The PDK used here is ASAP7 with modified .lib files: the timing, capacitance and power values were changed, while the .lef, .gds and wire RC files are unchanged. All results below are for the modified .lib, and differ from what the original PDK gives.

$ cat config.mk
export PLATFORM = asap7
export DESIGN_NAME = mem_interconnect_rr
export DESIGN_NICKNAME = d
export VERILOG_FILES = /design/src/rtl/mem_interconnect_rr.sv
export SDC_FILE = /design/constraint.sdc
export NUM_CORES = 1
export LEC_CHECK = 0
export ABC_AREA = 1
export BUFFER_PORTS_ARGS = -buffer_cell BUFx2_ASAP7_75t_R
export CAP_MARGIN = 20
export CORE_AREA = 1 1 26.3 26.5
export CORNER = TC
export DETAILED_ROUTE_END_ITERATION = 10
export DIE_AREA = 0 0 27.3 27.5
export HOLD_SLACK_MARGIN = 15.0
export PLACE_DENSITY = 0.71
export SLEW_MARGIN = 0
export SYNTH_ARGS = -nofsm -noshare
export SYNTH_HDL_FRONTEND = slang
export SYNTH_SLANG_ARGS = --single-unit
export TC_NLDM_LIB_FILES = /design/modified/asap7sc7p5t_AO_RVT_TT_nldm_211120.lib /design/modified/asap7sc7p5t_INVBUF_RVT_TT_nldm_220122.lib /design/modified/asap7sc7p5t_OA_RVT_TT_nldm_211120.lib /design/modified/asap7sc7p5t_SIMPLE_RVT_TT_nldm_211120.lib /design/modified/asap7sc7p5t_SEQ_RVT_TT_nldm_220123.lib
export TNS_END_PERCENT = 5
$ cat constraint.sdc
# times in ps, capacitances in fF
create_clock -name clk -period 735 [get_ports clk]
set_clock_uncertainty 10 [all_clocks]
set_input_delay 36.75 -clock clk [delete_from_list [all_inputs] [get_ports clk]]
set_output_delay 36.75 -clock clk [all_outputs]
set_load 5 [all_outputs]
$ cat src/rtl/mem_interconnect_rr.sv
// mem_interconnect_rr
// Core-to-memory interconnect. NUM_CORES request ports share one memory
// port through a round-robin arbiter. A grant is held for a burst of beats
// whose length comes from the first beat's access_length: 0 counts as 1,
// and anything above MAX_BURST is cut to MAX_BURST. Memory responses are
// registered once and routed back to the core named by core_id.
//
// Ports
//   clk           clock, all logic on posedge
//   reset         asynchronous active-low reset
//   core_req[i]   request from core i; .vld qualifies
//   core_req_rdy  bit i set when core i's beat is accepted this cycle
//   core_rsp[i]   registered one-cycle response pulse to core i
//   mem_req       arbitrated request to memory; all-zero when idle
//   mem_req_rdy   memory accepts mem_req this cycle
//   mem_rsp       memory response; .vld qualifies, .core_id selects the core
//   bad_id_cnt    saturating count of responses dropped for a bad core_id
//   dbg_state     arbiter state, 0 = IDLE, 1 = BURST
//
// Handshake: a beat transfers in a cycle where mem_req.vld and mem_req_rdy
// are both high. The same cycle raises core_req_rdy for the owning core.
// While mem_req_rdy is low the request stays on mem_req and the arbiter
// holds its state.
//
// Build option: define MEM_INTERCONNECT_BAD_ID_CNT_EN to include the
// bad_id_cnt counter. Without it bad_id_cnt is tied to zero.
//
// ID_W must not exceed the width of request_t.core_id.

package mem_interconnect_rr_pkg;
    localparam int CORE_ID_BITS = 4;

    typedef struct packed {
        logic                    vld;
        logic [CORE_ID_BITS-1:0] core_id;
        logic [7:0]              access_length;
        logic                    we;
        logic [31:0]             addr;
        logic [31:0]             data;
    } request_t;
endpackage

module mem_interconnect_rr
    import mem_interconnect_rr_pkg::*;
#(
    parameter int NUM_CORES = 4,
    parameter int MAX_BURST = 8,
    parameter int ID_W      = 4
) (
    input  logic                 clk,
    input  logic                 reset,
    input  request_t             core_req [NUM_CORES],
    output logic [NUM_CORES-1:0] core_req_rdy,
    output request_t             core_rsp [NUM_CORES],
    output request_t             mem_req,
    input  logic                 mem_req_rdy,
    input  request_t             mem_rsp,
    output logic [15:0]          bad_id_cnt,
    output logic                 dbg_state
);
    localparam int PTR_W  = $clog2(NUM_CORES);
    localparam int BEAT_W = $clog2(MAX_BURST + 1);

    typedef enum logic {IDLE = 1'b0, BURST = 1'b1} state_t;

    state_t            state;
    logic [PTR_W-1:0]  ptr;
    logic [PTR_W-1:0]  locked;
    logic [PTR_W-1:0]  sel;
    logic              found;
    logic [BEAT_W-1:0] beats_left;
    logic [BEAT_W-1:0] first_len;
    logic [31:0]       rsp_id;
    logic              rsp_id_ok;

    // Index after i, wrapping for NUM_CORES values that are not powers of 2.
    function automatic logic [PTR_W-1:0] next_idx(input logic [PTR_W-1:0] i);
        if (int'(i) == NUM_CORES - 1) return '0;
        return i + PTR_W'(1);
    endfunction

    // First requesting core in the order ptr, ptr+1, ... (mod NUM_CORES).
    always_comb begin : arb_scan
        int idx;
        sel   = ptr;
        found = 1'b0;
        idx   = 0;
        for (int k = 0; k < NUM_CORES; k++) begin
            idx = int'(ptr) + k;
            if (idx >= NUM_CORES) idx = idx - NUM_CORES;
            if (!found && core_req[idx].vld) begin
                sel   = PTR_W'(idx);
                found = 1'b1;
            end
        end
    end

    // Burst length of the selected core's request after 0->1 and clipping.
    always_comb begin
        first_len = BEAT_W'(MAX_BURST);
        if (core_req[sel].access_length == 8'd0)
            first_len = BEAT_W'(1);
        else if (32'(core_req[sel].access_length) < 32'(MAX_BURST))
            first_len = BEAT_W'(core_req[sel].access_length);
    end

    // Request mux. It is combinational, and it is held at zero while reset is
    // asserted so nothing leaks out of the asynchronous reset window.
    always_comb begin
        mem_req      = '0;
        core_req_rdy = '0;
        if (reset) begin
            if (state == BURST) begin
                if (core_req[locked].vld) begin
                    mem_req              = core_req[locked];
                    core_req_rdy[locked] = mem_req_rdy;
                end
            end else if (found) begin
                mem_req           = core_req[sel];
                core_req_rdy[sel] = mem_req_rdy;
            end
        end
    end

    always_ff @(posedge clk or negedge reset) begin
        if (!reset) begin
            state      <= IDLE;
            ptr        <= '0;
            locked     <= '0;
            beats_left <= '0;
        end else begin
            case (state)
                IDLE: begin
                    if (found && mem_req_rdy) begin
                        if (first_len == BEAT_W'(1)) begin
                            ptr <= next_idx(sel);
                        end else begin
                            state      <= BURST;
                            locked     <= sel;
                            beats_left <= first_len - BEAT_W'(1);
                        end
                    end
                end
                BURST: begin
                    // When the owner drops vld, the rest of the burst is
                    // abandoned. This happens even if memory is stalling.
                    if (!core_req[locked].vld) begin
                        state      <= IDLE;
                        ptr        <= next_idx(locked);
                        beats_left <= '0;
                    end else if (mem_req_rdy) begin
                        beats_left <= beats_left - BEAT_W'(1);
                        if (beats_left == BEAT_W'(1)) begin
                            state <= IDLE;
                            ptr   <= next_idx(locked);
                        end
                    end
                end
            endcase
        end
    end

    assign dbg_state = (state == BURST);

    // Response routing. Every core_rsp is rewritten each cycle, so a response
    // shows up as a single-cycle pulse. An out-of-range id reaches no core.
    assign rsp_id    = 32'(mem_rsp.core_id[ID_W-1:0]);
    assign rsp_id_ok = (rsp_id < 32'(NUM_CORES));

    always_ff @(posedge clk or negedge reset) begin
        if (!reset) begin
            for (int i = 0; i < NUM_CORES; i++) core_rsp[i] <= '0;
        end else begin
            for (int i = 0; i < NUM_CORES; i++)
                core_rsp[i] <= (mem_rsp.vld && rsp_id_ok && rsp_id == 32'(i)) ? mem_rsp : '0;
        end
    end

`ifdef MEM_INTERCONNECT_BAD_ID_CNT_EN
    logic [15:0] bad_cnt_q;

    always_ff @(posedge clk or negedge reset) begin
        if (!reset)
            bad_cnt_q <= 16'h0000;
        else if (mem_rsp.vld && !rsp_id_ok && bad_cnt_q != 16'hFFFF)
            bad_cnt_q <= bad_cnt_q + 16'd1;
    end

    assign bad_id_cnt = bad_cnt_q;
`else
    assign bad_id_cnt = 16'h0000;
`endif

endmodule

$ cat asap7_excerpts/config.mk
# Excerpt of asap7/config.mk
# The design's config.mk overrides what is set with ?=.
export DONT_USE_CELLS          = *x1p*_ASAP7* *xp*_ASAP7*
export DONT_USE_CELLS          += SDF* ICG*
export PLACE_DENSITY ?= 0.60
export MIN_ROUTING_LAYER       ?= M2
export MIN_CLK_ROUTING_LAYER   ?= M4
export MAX_ROUTING_LAYER       ?= M7
$ cat asap7_excerpts/tech.lef
# Excerpt of asap7/lef/asap7_tech_1x_201209.lef
LAYER M1
  TYPE ROUTING ;
  DIRECTION VERTICAL ;
  PITCH 0.036 ;
  WIDTH 0.018 ;
END M1
LAYER M2
  TYPE ROUTING ;
  DIRECTION HORIZONTAL ;
  WIDTH 0.018 ;
  PITCH 0.045 0.036 ;
END M2
LAYER M3
  TYPE ROUTING ;
  DIRECTION VERTICAL ;
  PITCH 0.036 ;
  WIDTH 0.018 ;
END M3
LAYER M4
  TYPE ROUTING ;
  DIRECTION HORIZONTAL ;
  PITCH 0.048 ;
  WIDTH 0.024 ;
END M4
LAYER M5
  TYPE ROUTING ;
  DIRECTION VERTICAL ;
  PITCH 0.048 ;
  WIDTH 0.024 ;
END M5
LAYER M6
  TYPE ROUTING ;
  DIRECTION HORIZONTAL ;
  PITCH 0.064 ;
  WIDTH 0.032 ;
END M6
LAYER M7
  TYPE ROUTING ;
  DIRECTION VERTICAL ;
  PITCH 0.064 ;
  WIDTH 0.032 ;
  TYPE ROUTING ;
  DIRECTION VERTICAL ;
END M7
# Excerpt of asap7/lef/asap7sc7p5t_28_R_1x_220121a.lef
SITE asap7sc7p5t
  CLASS CORE ;
  SIZE 0.054 BY 0.270 ;
END asap7sc7p5t
$ cat asap7_excerpts/setRC.tcl
# Excerpt of asap7/setRC.tcl
# Resistance in kohm and capacitance in fF, per um of wire. Final timing uses extracted values instead.
set_layer_rc -layer M2 -resistance 4.62311E-02 -capacitance 1.84542E-01
set_layer_rc -layer M3 -resistance 3.63251E-02 -capacitance 1.53955E-01
set_layer_rc -layer M4 -resistance 2.03083E-02 -capacitance 1.89434E-01
set_layer_rc -layer M5 -resistance 1.93005E-02 -capacitance 1.71593E-01
set_layer_rc -layer M6 -resistance 1.18619E-02 -capacitance 1.76146E-01
set_layer_rc -layer M7 -resistance 1.25311E-02 -capacitance 1.47030E-01
set_wire_rc -signal -resistance 3.23151E-02 -capacitance 1.73323E-01
set_wire_rc -clock -resistance 5.13971E-02 -capacitance 1.44549E-01
$ cat asap7_excerpts/modified/cells.lib
/* modified .lib (not the original values) */
/* An excerpt, not the whole library; the values are the modified ones that the flow read. Cells:
   for some kinds of gate, the type with the most total area after synthesis. It also covers part of
   the worst setup path after layout. Delay tables are given for some arcs of that path, cut to the
   rows and columns near its slews and loads. Where several tables fit an arc's edges, the slowest
   sets its delay; tables that set no delay on this path are left out. Further tables are examples,
   with their first few index points only. All files have the units and conditions of the first.
   Other cells, attributes and tables are omitted. */
/* /design/modified/asap7sc7p5t_AO_RVT_TT_nldm_211120.lib (modified) */
library (asap7sc7p5t_AO_RVT_TT_nldm_211120) {
  delay_model : table_lookup;
  capacitive_load_unit (1,ff);
  leakage_power_unit : "1pW";
  time_unit : "1ps";
  voltage_unit : "1V";
  input_threshold_pct_fall : 50;
  input_threshold_pct_rise : 50;
  nom_voltage : 0.7;
  output_threshold_pct_fall : 50;
  output_threshold_pct_rise : 50;
  slew_lower_threshold_pct_fall : 10;
  slew_lower_threshold_pct_rise : 10;
  slew_upper_threshold_pct_fall : 90;
  slew_upper_threshold_pct_rise : 90;
  lu_table_template (delay_template_7x7_x1) {
    variable_1 : input_net_transition;
    variable_2 : total_output_net_capacitance;
  }
  cell (AO21x1_ASAP7_75t_R) {
    area : 0.08748;
    pin (Y) {
      direction : output;
      function : "(A1 * A2) + (B)";
      max_capacitance : 46.08;
      timing () {
        related_pin : "A2";
        timing_sense : positive_unate;
        timing_type : combinational;
        cell_rise (delay_template_7x7_x1) {
          index_1 ("20, 40, 80");
          index_2 ("0.72, 1.44");
          values ( \
            "25.8922, 29.897", \
            "30.7856, 34.896", \
            "37.561, 41.731" \
          );
        }
      }
    }
    pin (A1) {
      direction : input;
      capacitance : 0.561585;
      rise_capacitance : 0.561585;
      fall_capacitance : 0.552954;
    }
    pin (A2) {
      direction : input;
      capacitance : 0.57572;
      rise_capacitance : 0.57572;
      fall_capacitance : 0.575306;
    }
    pin (B) {
      direction : input;
      capacitance : 0.576444;
      rise_capacitance : 0.570155;
      fall_capacitance : 0.576444;
    }
  }
  cell (AOI22x1_ASAP7_75t_R) {
    area : 0.1458;
    leakage_power () {
      value : 125.203;
    }
    pin (Y) {
      direction : output;
      function : "(!A1 * !B1) + (!A1 * !B2) + (!A2 * !B1) + (!A2 * !B2)";
      max_capacitance : 46.08;
    }
    pin (A1) {
      direction : input;
      capacitance : 1.08196;
      rise_capacitance : 1.08196;
      fall_capacitance : 1.06423;
    }
    pin (A2) {
      direction : input;
      capacitance : 1.21752;
      rise_capacitance : 1.21746;
      fall_capacitance : 1.21752;
    }
    pin (B1) {
      direction : input;
      capacitance : 0.98723;
      rise_capacitance : 0.98723;
      fall_capacitance : 0.986277;
    }
    pin (B2) {
      direction : input;
      capacitance : 1.13256;
      rise_capacitance : 1.11841;
      fall_capacitance : 1.13256;
    }
  }
}
/* /design/modified/asap7sc7p5t_INVBUF_RVT_TT_nldm_220122.lib (modified) */
library (asap7sc7p5t_INVBUF_RVT_TT_nldm_211120) {
  lu_table_template (delay_template_7x7_x1) {
    variable_1 : input_net_transition;
    variable_2 : total_output_net_capacitance;
  }
  power_lut_template (power_template_7x7_x1) {
    variable_1 : input_transition_time;
    variable_2 : total_output_net_capacitance;
  }
  cell (BUFx2_ASAP7_75t_R) {
    area : 0.0729;
    leakage_power () {
      value : 46.3848;
    }
    pin (Y) {
      direction : output;
      function : "A";
      max_capacitance : 92.16;
    }
    pin (A) {
      direction : input;
      capacitance : 0.737305;
      rise_capacitance : 0.737305;
      fall_capacitance : 0.737237;
    }
  }
  cell (BUFx3_ASAP7_75t_R) {
    area : 0.08748;
    pin (Y) {
      direction : output;
      function : "A";
      max_capacitance : 92.16;
      timing () {
        related_pin : "A";
        timing_sense : positive_unate;
        timing_type : combinational;
        cell_fall (delay_template_7x7_x1) {
          index_1 ("40, 80");
          index_2 ("2.88, 5.76");
          values ( \
            "46.142, 51.971", \
            "59.3545, 65.5236" \
          );
        }
      }
    }
    pin (A) {
      direction : input;
      capacitance : 0.868834;
      rise_capacitance : 0.868834;
      fall_capacitance : 0.868801;
    }
  }
  cell (INVx1_ASAP7_75t_R) {
    area : 0.04374;
    leakage_power () {
      value : 34.788;
    }
    pin (Y) {
      direction : output;
      function : "!A";
      max_capacitance : 46.08;
      internal_power () {
        related_pin : "A";
        rise_power (power_template_7x7_x1) {
          index_1 ("5, 10");
          index_2 ("0.72, 1.44, 2.88");
          values ( \
            "0.0765929, 0.0785969, 0.0799508", \
            "0.0732293, 0.0751199, 0.0756989" \
          );
        }
      }
    }
    pin (A) {
      direction : input;
      capacitance : 0.582732;
      rise_capacitance : 0.582732;
      fall_capacitance : 0.582468;
    }
  }
  cell (INVx3_ASAP7_75t_R) {
    area : 0.0729;
    pin (Y) {
      direction : output;
      function : "!A";
      max_capacitance : 92.16;
      timing () {
        related_pin : "A";
        timing_sense : negative_unate;
        timing_type : combinational;
        cell_fall (delay_template_7x7_x1) {
          index_1 ("10, 20, 40, 80");
          index_2 ("5.76, 11.52, 23.04");
          values ( \
            "13.6655, 21.1599, 36.042", \
            "17.8147, 25.5146, 40.2111", \
            "23.7882, 33.5085, 48.7804", \
            "31.8098, 45.2499, 65.0178" \
          );
        }
      }
    }
    pin (A) {
      direction : input;
      capacitance : 1.66085;
      rise_capacitance : 1.6598;
      fall_capacitance : 1.66085;
    }
  }
}
/* /design/modified/asap7sc7p5t_OA_RVT_TT_nldm_211120.lib (modified) */
library (asap7sc7p5t_OA_RVT_TT_nldm_211120) {
  lu_table_template (delay_template_7x7_x1) {
    variable_1 : input_net_transition;
    variable_2 : total_output_net_capacitance;
  }
  cell (OA21x2_ASAP7_75t_R) {
    area : 0.10206;
    leakage_power () {
      value : 110.25;
    }
    pin (Y) {
      direction : output;
      function : "(A1 * B) + (A2 * B)";
      max_capacitance : 92.16;
    }
    pin (A1) {
      direction : input;
      capacitance : 0.532497;
      rise_capacitance : 0.525259;
      fall_capacitance : 0.532497;
    }
    pin (A2) {
      direction : input;
      capacitance : 0.561495;
      rise_capacitance : 0.560567;
      fall_capacitance : 0.561495;
    }
    pin (B) {
      direction : input;
      capacitance : 0.549748;
      rise_capacitance : 0.549748;
      fall_capacitance : 0.542507;
    }
  }
  cell (OAI21x1_ASAP7_75t_R) {
    area : 0.11664;
    pin (Y) {
      direction : output;
      function : "(!A1 * !A2) + (!B)";
      max_capacitance : 46.08;
      timing () {
        related_pin : "B";
        timing_sense : negative_unate;
        timing_type : combinational;
        when : "(!A1 * A2)";
        cell_fall (delay_template_7x7_x1) {
          index_1 ("10, 20");
          index_2 ("2.88, 5.76, 11.52");
          values ( \
            "13.6865, 20.7604, 34.6473", \
            "16.4671, 23.4308, 37.472" \
          );
        }
      }
    }
    pin (A1) {
      direction : input;
      capacitance : 1.0679;
      rise_capacitance : 1.0679;
      fall_capacitance : 1.05317;
    }
    pin (A2) {
      direction : input;
      capacitance : 0.914397;
      rise_capacitance : 0.914397;
      fall_capacitance : 0.914325;
    }
    pin (B) {
      direction : input;
      capacitance : 1.20066;
      rise_capacitance : 1.19861;
      fall_capacitance : 1.20066;
    }
  }
}
/* /design/modified/asap7sc7p5t_SIMPLE_RVT_TT_nldm_211120.lib (modified) */
library (asap7sc7p5t_SIMPLE_RVT_TT_nldm_211120) {
  lu_table_template (delay_template_7x7_x1) {
    variable_1 : input_net_transition;
    variable_2 : total_output_net_capacitance;
  }
  power_lut_template (power_template_7x7_x1) {
    variable_1 : input_transition_time;
    variable_2 : total_output_net_capacitance;
  }
  cell (AND2x2_ASAP7_75t_R) {
    area : 0.08748;
    leakage_power () {
      value : 70.3994;
    }
    pin (Y) {
      direction : output;
      function : "(A * B)";
      max_capacitance : 92.16;
      timing () {
        related_pin : "A";
        timing_sense : positive_unate;
        timing_type : combinational;
        cell_rise (delay_template_7x7_x1) {
          index_1 ("5, 10");
          index_2 ("1.44, 2.88");
          values ( \
            "26.6854, 31.6061", \
            "28.3488, 33.2547" \
          );
        }
      }
    }
    pin (A) {
      direction : input;
      capacitance : 0.608991;
      rise_capacitance : 0.608991;
      fall_capacitance : 0.59233;
    }
    pin (B) {
      direction : input;
      capacitance : 0.663166;
      rise_capacitance : 0.662791;
      fall_capacitance : 0.663166;
    }
  }
  cell (NAND2x1_ASAP7_75t_R) {
    area : 0.08748;
    leakage_power () {
      value : 31.9324;
    }
    pin (Y) {
      direction : output;
      function : "(!A) + (!B)";
      max_capacitance : 46.08;
      timing () {
        related_pin : "B";
        timing_sense : negative_unate;
        timing_type : combinational;
        cell_rise (delay_template_7x7_x1) {
          index_1 ("10, 20, 40, 80");
          index_2 ("0.72, 1.44, 2.88");
          values ( \
            "9.95876, 12.9052, 18.6615", \
            "13.0422, 16.4443, 22.1985", \
            "17.4204, 22.0621, 29.2885", \
            "23.6696, 30.0826, 39.8723" \
          );
        }
      }
      internal_power () {
        related_pin : "B";
        rise_power (power_template_7x7_x1) {
          index_1 ("5, 10, 20");
          index_2 ("0.72, 1.44, 2.88");
          values ( \
            "0.176444, 0.183463, 0.189148", \
            "0.169503, 0.175002, 0.181363", \
            "0.162636, 0.16682, 0.173158" \
          );
        }
      }
    }
    pin (A) {
      direction : input;
      capacitance : 1.13871;
      rise_capacitance : 1.13871;
      fall_capacitance : 1.09707;
    }
    pin (B) {
      direction : input;
      capacitance : 1.13888;
      rise_capacitance : 1.13717;
      fall_capacitance : 1.13888;
    }
  }
  cell (NOR2x1_ASAP7_75t_R) {
    area : 0.08748;
    leakage_power () {
      value : 45.9552;
    }
    pin (Y) {
      direction : output;
      function : "(!A * !B)";
      max_capacitance : 46.08;
    }
    pin (A) {
      direction : input;
      capacitance : 1.3218;
      rise_capacitance : 1.27214;
      fall_capacitance : 1.3218;
    }
    pin (B) {
      direction : input;
      capacitance : 1.34268;
      rise_capacitance : 1.34268;
      fall_capacitance : 1.33942;
    }
  }
  cell (NOR2x2_ASAP7_75t_R) {
    area : 0.1458;
    pin (Y) {
      direction : output;
      function : "(!A * !B)";
      max_capacitance : 92.16;
      timing () {
        related_pin : "B";
        timing_sense : negative_unate;
        timing_type : combinational;
        cell_fall (delay_template_7x7_x1) {
          index_1 ("20, 40");
          index_2 ("1.44, 2.88");
          values ( \
            "17.9418, 22.7164", \
            "23.4355, 30.0071" \
          );
        }
      }
    }
    pin (A) {
      direction : input;
      capacitance : 2.54864;
      rise_capacitance : 2.45868;
      fall_capacitance : 2.54864;
    }
    pin (B) {
      direction : input;
      capacitance : 2.7071;
      rise_capacitance : 2.7071;
      fall_capacitance : 2.69745;
    }
  }
  cell (OR3x1_ASAP7_75t_R) {
    area : 0.08748;
    leakage_power () {
      value : 41.4903;
    }
    pin (Y) {
      direction : output;
      function : "(A) + (B) + (C)";
      max_capacitance : 46.08;
      timing () {
        related_pin : "A";
        timing_sense : positive_unate;
        timing_type : combinational;
        cell_rise (delay_template_7x7_x1) {
          index_1 ("5, 10");
          index_2 ("0.72, 1.44");
          values ( \
            "16.4978, 20.2926", \
            "18.5757, 22.3633" \
          );
        }
      }
    }
    pin (A) {
      direction : input;
      capacitance : 0.609254;
      rise_capacitance : 0.609254;
      fall_capacitance : 0.607094;
    }
    pin (B) {
      direction : input;
      capacitance : 0.569654;
      rise_capacitance : 0.557995;
      fall_capacitance : 0.569654;
    }
    pin (C) {
      direction : input;
      capacitance : 0.569948;
      rise_capacitance : 0.557202;
      fall_capacitance : 0.569948;
    }
  }
  cell (TIEHIx1_ASAP7_75t_R) {
    area : 0.04374;
    leakage_power () {
      value : 0.403343;
    }
    pin (H) {
      direction : output;
      function : "1";
    }
  }
  cell (XNOR2x2_ASAP7_75t_R) {
    area : 0.16038;
    pin (Y) {
      direction : output;
      function : "(A * B) + (!A * !B)";
      max_capacitance : 92.16;
      timing () {
        related_pin : "B";
        timing_sense : negative_unate;
        timing_type : combinational;
        when : "!A";
        cell_fall (delay_template_7x7_x1) {
          index_1 ("20, 40");
          index_2 ("2.88, 5.76, 11.52");
          values ( \
            "38.9512, 44.4742, 54.0402", \
            "42.5957, 48.1142, 57.6807" \
          );
        }
      }
    }
    pin (A) {
      direction : input;
      capacitance : 1.12828;
      rise_capacitance : 1.12334;
      fall_capacitance : 1.12828;
    }
    pin (B) {
      direction : input;
      capacitance : 1.0908;
      rise_capacitance : 1.0908;
      fall_capacitance : 0.969493;
    }
  }
  cell (XOR2x2_ASAP7_75t_R) {
    area : 0.16038;
    leakage_power () {
      value : 148.363;
    }
    pin (Y) {
      direction : output;
      function : "(A * !B) + (!A * B)";
      max_capacitance : 92.16;
    }
    pin (A) {
      direction : input;
      capacitance : 1.06817;
      rise_capacitance : 0.973411;
      fall_capacitance : 1.06817;
    }
    pin (B) {
      direction : input;
      capacitance : 1.12756;
      rise_capacitance : 1.12756;
      fall_capacitance : 1.11863;
    }
  }
}
/* /design/modified/asap7sc7p5t_SEQ_RVT_TT_nldm_220123.lib (modified) */
library (asap7sc7p5t_SEQ_RVT_TT_nldm_220123) {
  lu_table_template (delay_template_7x7) {
    variable_1 : input_net_transition;
    variable_2 : total_output_net_capacitance;
  }
  power_lut_template (passive_power_template_7x1) {
    variable_1 : input_transition_time;
  }
  cell (DFFASRHQNx1_ASAP7_75t_R) {
    area : 0.37908;
    leakage_power () {
      value : 158.705;
    }
    pin (QN) {
      direction : output;
      function : "IQN";
      max_capacitance : 46.08;
      timing () {
        related_pin : "CLK";
        timing_sense : non_unate;
        timing_type : rising_edge;
        cell_rise (delay_template_7x7) {
          index_1 ("20, 40, 80");
          index_2 ("5.76, 11.52");
          values ( \
            "84.197, 108.496", \
            "89.7751, 114.05", \
            "97.6775, 121.97" \
          );
        }
      }
    }
    pin (CLK) {
      direction : input;
      capacitance : 0.444383;
      rise_capacitance : 0.444383;
      fall_capacitance : 0.442652;
      internal_power () {
        when : "(!D * !RESETN * !SETN * !QN)";
        rise_power (passive_power_template_7x1) {
          index_1 ("5, 10");
          values ( \
            "0.208271, 0.206004" \
          );
        }
      }
    }
    pin (D) {
      direction : input;
      capacitance : 0.539212;
      rise_capacitance : 0.539212;
      fall_capacitance : 0.536405;
    }
    pin (RESETN) {
      direction : input;
      capacitance : 0.710198;
      rise_capacitance : 0.710198;
      fall_capacitance : 0.707831;
    }
    pin (SETN) {
      direction : input;
      capacitance : 1.03627;
      rise_capacitance : 1.03415;
      fall_capacitance : 1.03627;
    }
    ff (IQN,IQNN) {
      clear : "!SETN";
      clocked_on : "CLK";
      next_state : "!D";
      preset : "!RESETN";
    }
  }
}
The following results are with the modified .lib, not the original.
After elaboration in Yosys (flattened, before gate mapping) --
Cells that the tools add are included. W data, S select, Z words.
Word-level totals: output and inout bits 411, register bits after elaboration 321
Operators by class: add/subtract/negate cells 11, reduce and logical (&&, ||, !) cells 19, magnitude comparators 16, bitwise gates (word level) 10, multiplexer cells 81, equality and inequality tests 12
Operators with widths (count):
- $mux W78 | 20
- $bmux W78 S2 | 6
- $ge A32 B3 Y1 const B | 4
- $mux W32 | 4
- $not A32 Y32 | 4
- $mux W4 | 10
- $logic_not A32 Y1 | 1
- $mux W2 | 14
- $mux W1 | 22
- $ge A3 B3 Y1 const B | 5
- $eq A4 B1 Y1 const B | 3
- $sub A3 B3 Y4 const B | 3
- $logic_and A1 B1 Y1 | 11
- $and A4 B4 Y4 | 2
- $eq A4 B2 Y1 const B | 2
- $logic_not A8 Y1 | 1
- $lt A8 B4 Y1 const B | 1
- $pmux W4 S2 | 1
- $sub A4 B1 Y4 const B | 2
- $add A2 B2 Y3 const B | 2
- $lt A2 B3 Y1 const B | 2
- $ne A2 B2 Y1 const B | 3
- $not A2 Y3 | 2
- $reduce_and A3 Y1 | 2
- other kinds (15) | 22

Longest topological paths before layout --
depth in word-level cells 31, depth in mapped cells 22

Worst setup path before layout --
No wires, ideal clock.
path kind register to output, from reg ptr[0], to out mem_req[57] in the netlist's numbering, stages on the path, launching flop included 19, path slack 165.0 ps, data arrival time 523.3 ps, required time 688.2 ps, buffers on the path 4, cell sequence DFFASRHQNx1 -> BUFx6f -> BUFx12f -> NAND2x1 -> INVx1 -> OAI21x1 -> OAI21x1 -> NAND3x2 -> NOR2x2 -> NAND2x1 -> OAI21x1 -> INVx3 -> BUFx12f -> NAND2x2 -> INVx3 -> BUFx3 -> AOI22x1 -> AO21x1 -> AOI21x1
RTL lines:
- from (decl) | RTL line 67 | logic [PTR_W-1:0] ptr;
- from (signal assigned) | RTL line 136 | ptr <= next_idx(sel);
- from (signal assigned) | RTL line 149 | ptr <= next_idx(locked);
- from (signal assigned) | RTL line 155 | ptr <= next_idx(locked);
- to (decl) | RTL line 55 | output request_t mem_req,

Cells and area after synthesis, for the excerpt's cell types --
Cells by type:
- DFFASRHQNx1 | count 305, total area 115.619 um2
- NAND2x1 | count 388, total area 33.942 um2
- INVx1 | count 659, total area 28.825 um2
- AOI22x1 | count 138, total area 20.120 um2
- BUFx2 | count 135, total area 9.842 um2
- OA21x2 | count 91, total area 9.287 um2
- OAI21x1 | count 48, total area 5.599 um2
- AO21x1 | count 38, total area 3.324 um2
- NOR2x1 | count 15, total area 1.312 um2
- BUFx3 | count 14, total area 1.225 um2
- XOR2x2 | count 3, total area 0.481 um2
- AND2x2 | count 4, total area 0.350 um2
- OR3x1 | count 4, total area 0.350 um2
- NOR2x2 | count 2, total area 0.292 um2
- INVx3 | count 3, total area 0.219 um2
- XNOR2x2 | count 1, total area 0.160 um2
- TIEHIx1 | count 1, total area 0.044 um2
- types not in the excerpt (20) | count 298, total area 38.491 um2
- all cells | count 2147, total area 269.482 um2

Cell delays on the worst setup path of the routed design --
With extracted wires. A load is pins plus wire; the timer also models wire resistance, so a delay can differ from the table's value at that load.
Launch: path kind register to output, launch clock arrival 142.9 ps
Arcs:
- DFFASRHQNx1 | arc CLK to QN, edges rise to rise, input wire delay 0.0 ps, input transition 31.1 ps, fanout 6, load 7.82 fF, cell delay 95.6 ps
- BUFx6f | arc A to Y, edges rise to rise, input wire delay 0.8 ps, input transition 83.3 ps, fanout 5, load 6.28 fF, cell delay 52.5 ps
- XNOR2x2 | arc B to Y, edges rise to fall, input wire delay 0.7 ps, input transition 23.9 ps, fanout 3, load 3.47 fF, cell delay 40.7 ps
- OAI21x1 | arc B to Y, edges fall to rise, input wire delay 0.3 ps, input transition 19.1 ps, fanout 1, load 1.27 fF, cell delay 9.7 ps
- OAI21x1 | arc B to Y, edges rise to fall, input wire delay 0.1 ps, input transition 19.9 ps, fanout 3, load 5.10 fF, cell delay 21.6 ps
- NAND3x2 | arc C to Y, edges fall to rise, input wire delay 0.5 ps, input transition 33.2 ps, fanout 3, load 5.14 fF, cell delay 31.9 ps
- NOR2x2 | arc B to Y, edges rise to fall, input wire delay 0.4 ps, input transition 37.7 ps, fanout 2, load 2.14 fF, cell delay 25.9 ps
- NAND2x1 | arc B to Y, edges fall to rise, input wire delay 0.1 ps, input transition 26.2 ps, fanout 1, load 1.32 fF, cell delay 17.5 ps
- OAI21x1 | arc B to Y, edges rise to fall, input wire delay 0.1 ps, input transition 19.0 ps, fanout 5, load 7.52 fF, cell delay 26.5 ps
- NAND2x1 | arc B to Y, edges fall to rise, input wire delay 1.7 ps, input transition 47.2 ps, fanout 2, load 2.76 fF, cell delay 30.4 ps
- INVx3 | arc A to Y, edges rise to fall, input wire delay 0.4 ps, input transition 35.5 ps, fanout 4, load 6.86 fF, cell delay 23.6 ps
- BUFx10 | arc A to Y, edges fall to fall, input wire delay 1.3 ps, input transition 29.7 ps, fanout 20, load 28.85 fF, cell delay 54.1 ps
- AOI22x1 | arc B2 to Y, edges fall to rise, input wire delay 13.2 ps, input transition 62.6 ps, fanout 1, load 0.71 fF, cell delay 27.3 ps
- AO21x1 | arc A2 to Y, edges rise to rise, input wire delay 0.1 ps, input transition 28.6 ps, fanout 1, load 1.14 fF, cell delay 30.3 ps
- AOI21x1 | arc A2 to Y, edges rise to fall, input wire delay 0.1 ps, input transition 19.4 ps, fanout 1, load 2.57 fF, cell delay 20.1 ps
- BUFx3 | arc A to Y, edges fall to fall, input wire delay 0.7 ps, input transition 50.6 ps, fanout 1, load 5.43 fF, cell delay 54.5 ps
End of the path: data arrival time 726.5 ps, required time 688.2 ps, path slack -38.3 ps

The following results are with the modified .lib, not the original.
==> results.py <==
metrics = {
    "layout": {
        "area_delta_synth_final_pct": 44.6,
        "final_area_um2": 390,
        "diodes": 0,
        "n_fill_cell": 3025,
        "multi_input_area_um2": 112,
        "mostFrequentLayoutCells": "BUFx2, INVx1, NAND2x1",
        "regArea_um2": 116,
        "fin_cells": 3910,
        "final_common_cell": "BUFx2",
        "drive_gt1_share_pct": 40.5,
        "post-route-util_pct": 60.7,
        "nets": 4059,
    },
    "timing": {
        "fmax_mhz": 1290,
        "tightest_slew_ps": 321,
        "finalCritPeriodShare_pct": 105,
        "hold_viol": 0,
        "timing.final.ws_setup_ps": -38.3,
        "finalSetupViolCount": 81,
        "slew_violations": 8,
        "maxSlewHeadroom_pct": -0.163,
        "finalCriticalPeriod_ps": 773,
        "fin_tns_setup_ps": -1847,
        "rsz0062_at_grt": "true",
    },
    "cts": {
        "clk_pin_slew_ps": 31,
        "cts_sinks": 305,
        "htree_num_levels": 1,
        "cts_tree": "built",
        "clk-insertion-delay-late_ps": 144,
        "clockBufferDepth": 3,
        "cts-root-buf": "BUFx8",
        "numCtsBuffers": 14,
    },
    "yosys": {
        "synth_area_um2": 269,
        "synth_top_cell_by_area": "DFFASRHQNx1",
        "ys_seq_area_share_pct": 42.9,
        "yosysWarnings": 1,
        "yosysUniqueCellTypes": 37,
        "ys.flop_type": "DFFASRHQNx1",
        "synth.area.top_cells": "DFFASRHQNx1, NAND2x1, INVx1, AOI22x1, AO22x1",
        "syn_avg_cell_area_um2": 0.126,
        "async_reset_ff_share_pct": 100,
        "yosysTopAreaCellShare_pct": 42.9,
        "ys_ff_latch": 305,
        "syn_inst": 2147,
    },
    "routing": {
        "drt.antenna.violating_nets": 0,
        "wl_m4_um": 1760,
        "drt-pass1-iter-count": 4,
        "wl_per_cell_um": 2.39,
        "drc": 0,
        "viasPerCell": 6.57,
        "wirelength_um": 9340,
        "drtIter0Drc": 511,
        "route.m3.wl_um": 4420,
        "wl_m2_um": 2560,
        "vias": 25700,
    },
    "floorplanning": {
        "ioPinCount": 804,
        "core_um2": 641,
        "initial_core_util_pct": 42.0,
        "placementRows": 94,
        "die_w_um": 27.3,
        "die-area_um2": 751,
        "fp.dieH_um": 27.5,
    },
    "hold_path": {
        "hp-start": "core_req[72]",
        "hold_path_class": "input pin to flop",
        "holdPathStages": 10,
    },
    "run_status": {
        "status": "complete, but fails checks",
        "violations": "max-slew violations, negative setup slack",
    },
    "placed_design": {
        "dp_slack_ps": 27.6,
        "placed_area_um2": 340,
        "dpl.cell_count": 3374,
        "gp_congestion": 0.625,
        "io_buffer_count": 775,
        "hpwlAfterDp_um": 6570,
    },
    "pwr": {
        "leakagePower_nw": 145,
        "vdd.ir_drop.worst_uv": 4030,
        "power_density_nw_per_um2": 6920,
    },
    "critical_path": {
        "r2r_start": "ptr[0]",
        "criticalPathCategory": "flop to output pin",
        "worstPathMaxFanout": 20,
        "r2r_cells": 24,
        "crit_start": "ptr[0]",
        "regToRegSetupSlack_ps": -21,
        "startpoint_type": "flop",
        "cp-end-kind": "output pin",
        "cp.required_ps": 688,
        "arrival_ps": 727,
    },
    "global_routing": {
        "track_usage_pct": 14.4,
        "grt_pass1_wl_um": 13600,
        "overflow": 0,
        "grt_pass1_vias": 24400,
        "grt_max_degree": 101,
    },
    "job": {
        "max_cap_violations": 0,
    },
}
[path summary, 6_finish.rpt]
check	end
worst max-delay path	mem_req[43]
worst min-delay path	beats_left[0]
worst max register to register	beats_left[1]
worst min register to register	locked[0]
max in group asynchronous	core_rsp[160]
min in group asynchronous	locked[1]
[sequential cells by signal, summed over array words and instances (netlist names)]
name	count
beats_left	4
core_rsp	296
dbg_state	1
locked	2
ptr	2
[what timing repair did]
item                                    in CTS  in global routing
resized for setup                          125                  8
hold buffers                               481                  0
endpoints found under the setup margin      81                 83
hold endpoints to repair                   429                  0
pin swaps                                   18                 17
cloned                                      12                  0
setup buffers                               19                  0
[metal layers]
metal  vias up  GRT usage, %  part of all wire, %
M1        9248             -                    -
M2       13400          27.8                   27
M3        2472          29.4                   47
M4         490          8.48                   19
M5          20          4.87                  6.1
M6          14        0.0167                0.064
M7           -         0.236                 0.19
[power breakdown]
part | internal, mW | switching [mW] | leakage (nW)
clock network | 0.122 | 0.174 | 3.39
registers | 0.226 | 0.0166 | 23.8
logic | 0.744 | 1.41 | 118
[layout make-up]
type | count | share of cell area (%)
timing repair inverter | 2 | 0.0486
clock buffer | 20 | 1.39
multi-input combinational | 1012 | 28.7
tap | 236 | 1.77
sequential | 305 | 29.7
tie | 333 | 3.74
clock inverter | 4 | 0.296
inverter | 671 | 7.70
timing repair buffer | 1327 | 26.7
[synth_stat cells, types with 14 or more instances]
master / n
INVx1: 659
BUFx3: 14
BUFx2: 135
DFFASRHQNx1: 305
OA21x2: 91
AO22x1: 121
AO21x1: 38
NAND2x1: 388
NAND3x1: 16
AOI21x1: 87
NOR2x1: 15
AOI22x1: 138
AO221x1: 35
OAI21x1: 48
[through the flow]
stage               power (mW)  hold slack (ps)
CTS                       2.68             15.8
global route              2.78             24.0
floorplan                 1.73             5.59
detailed placement        2.06             56.8
global placement          2.04             55.3
finish                    2.70             21.1
[worst max-delay path, cell delays in order, from the launching register on]
cell	delay, ps
DFFASRHQNx1	96
BUFx6f	52
XNOR2x2	41
OAI21x1	10
OAI21x1	22
NAND3x2	32
NOR2x2	26
NAND2x1	18
OAI21x1	27
NAND2x1	30
INVx3	24
BUFx10	54
AOI22x1	27
AO21x1	30
AOI21x1	20
BUFx3	55
[kinds of logic after synthesis]
kind of cell,synth area share (%)
AND/OR/NAND/NOR,15.1
XOR/XNOR,0.303
AO/OA/AOI/OAI,26.0
other,0.0325
flip-flops,42.9
buffers and inverters,15.6
(Power assumes the default switching activity.)
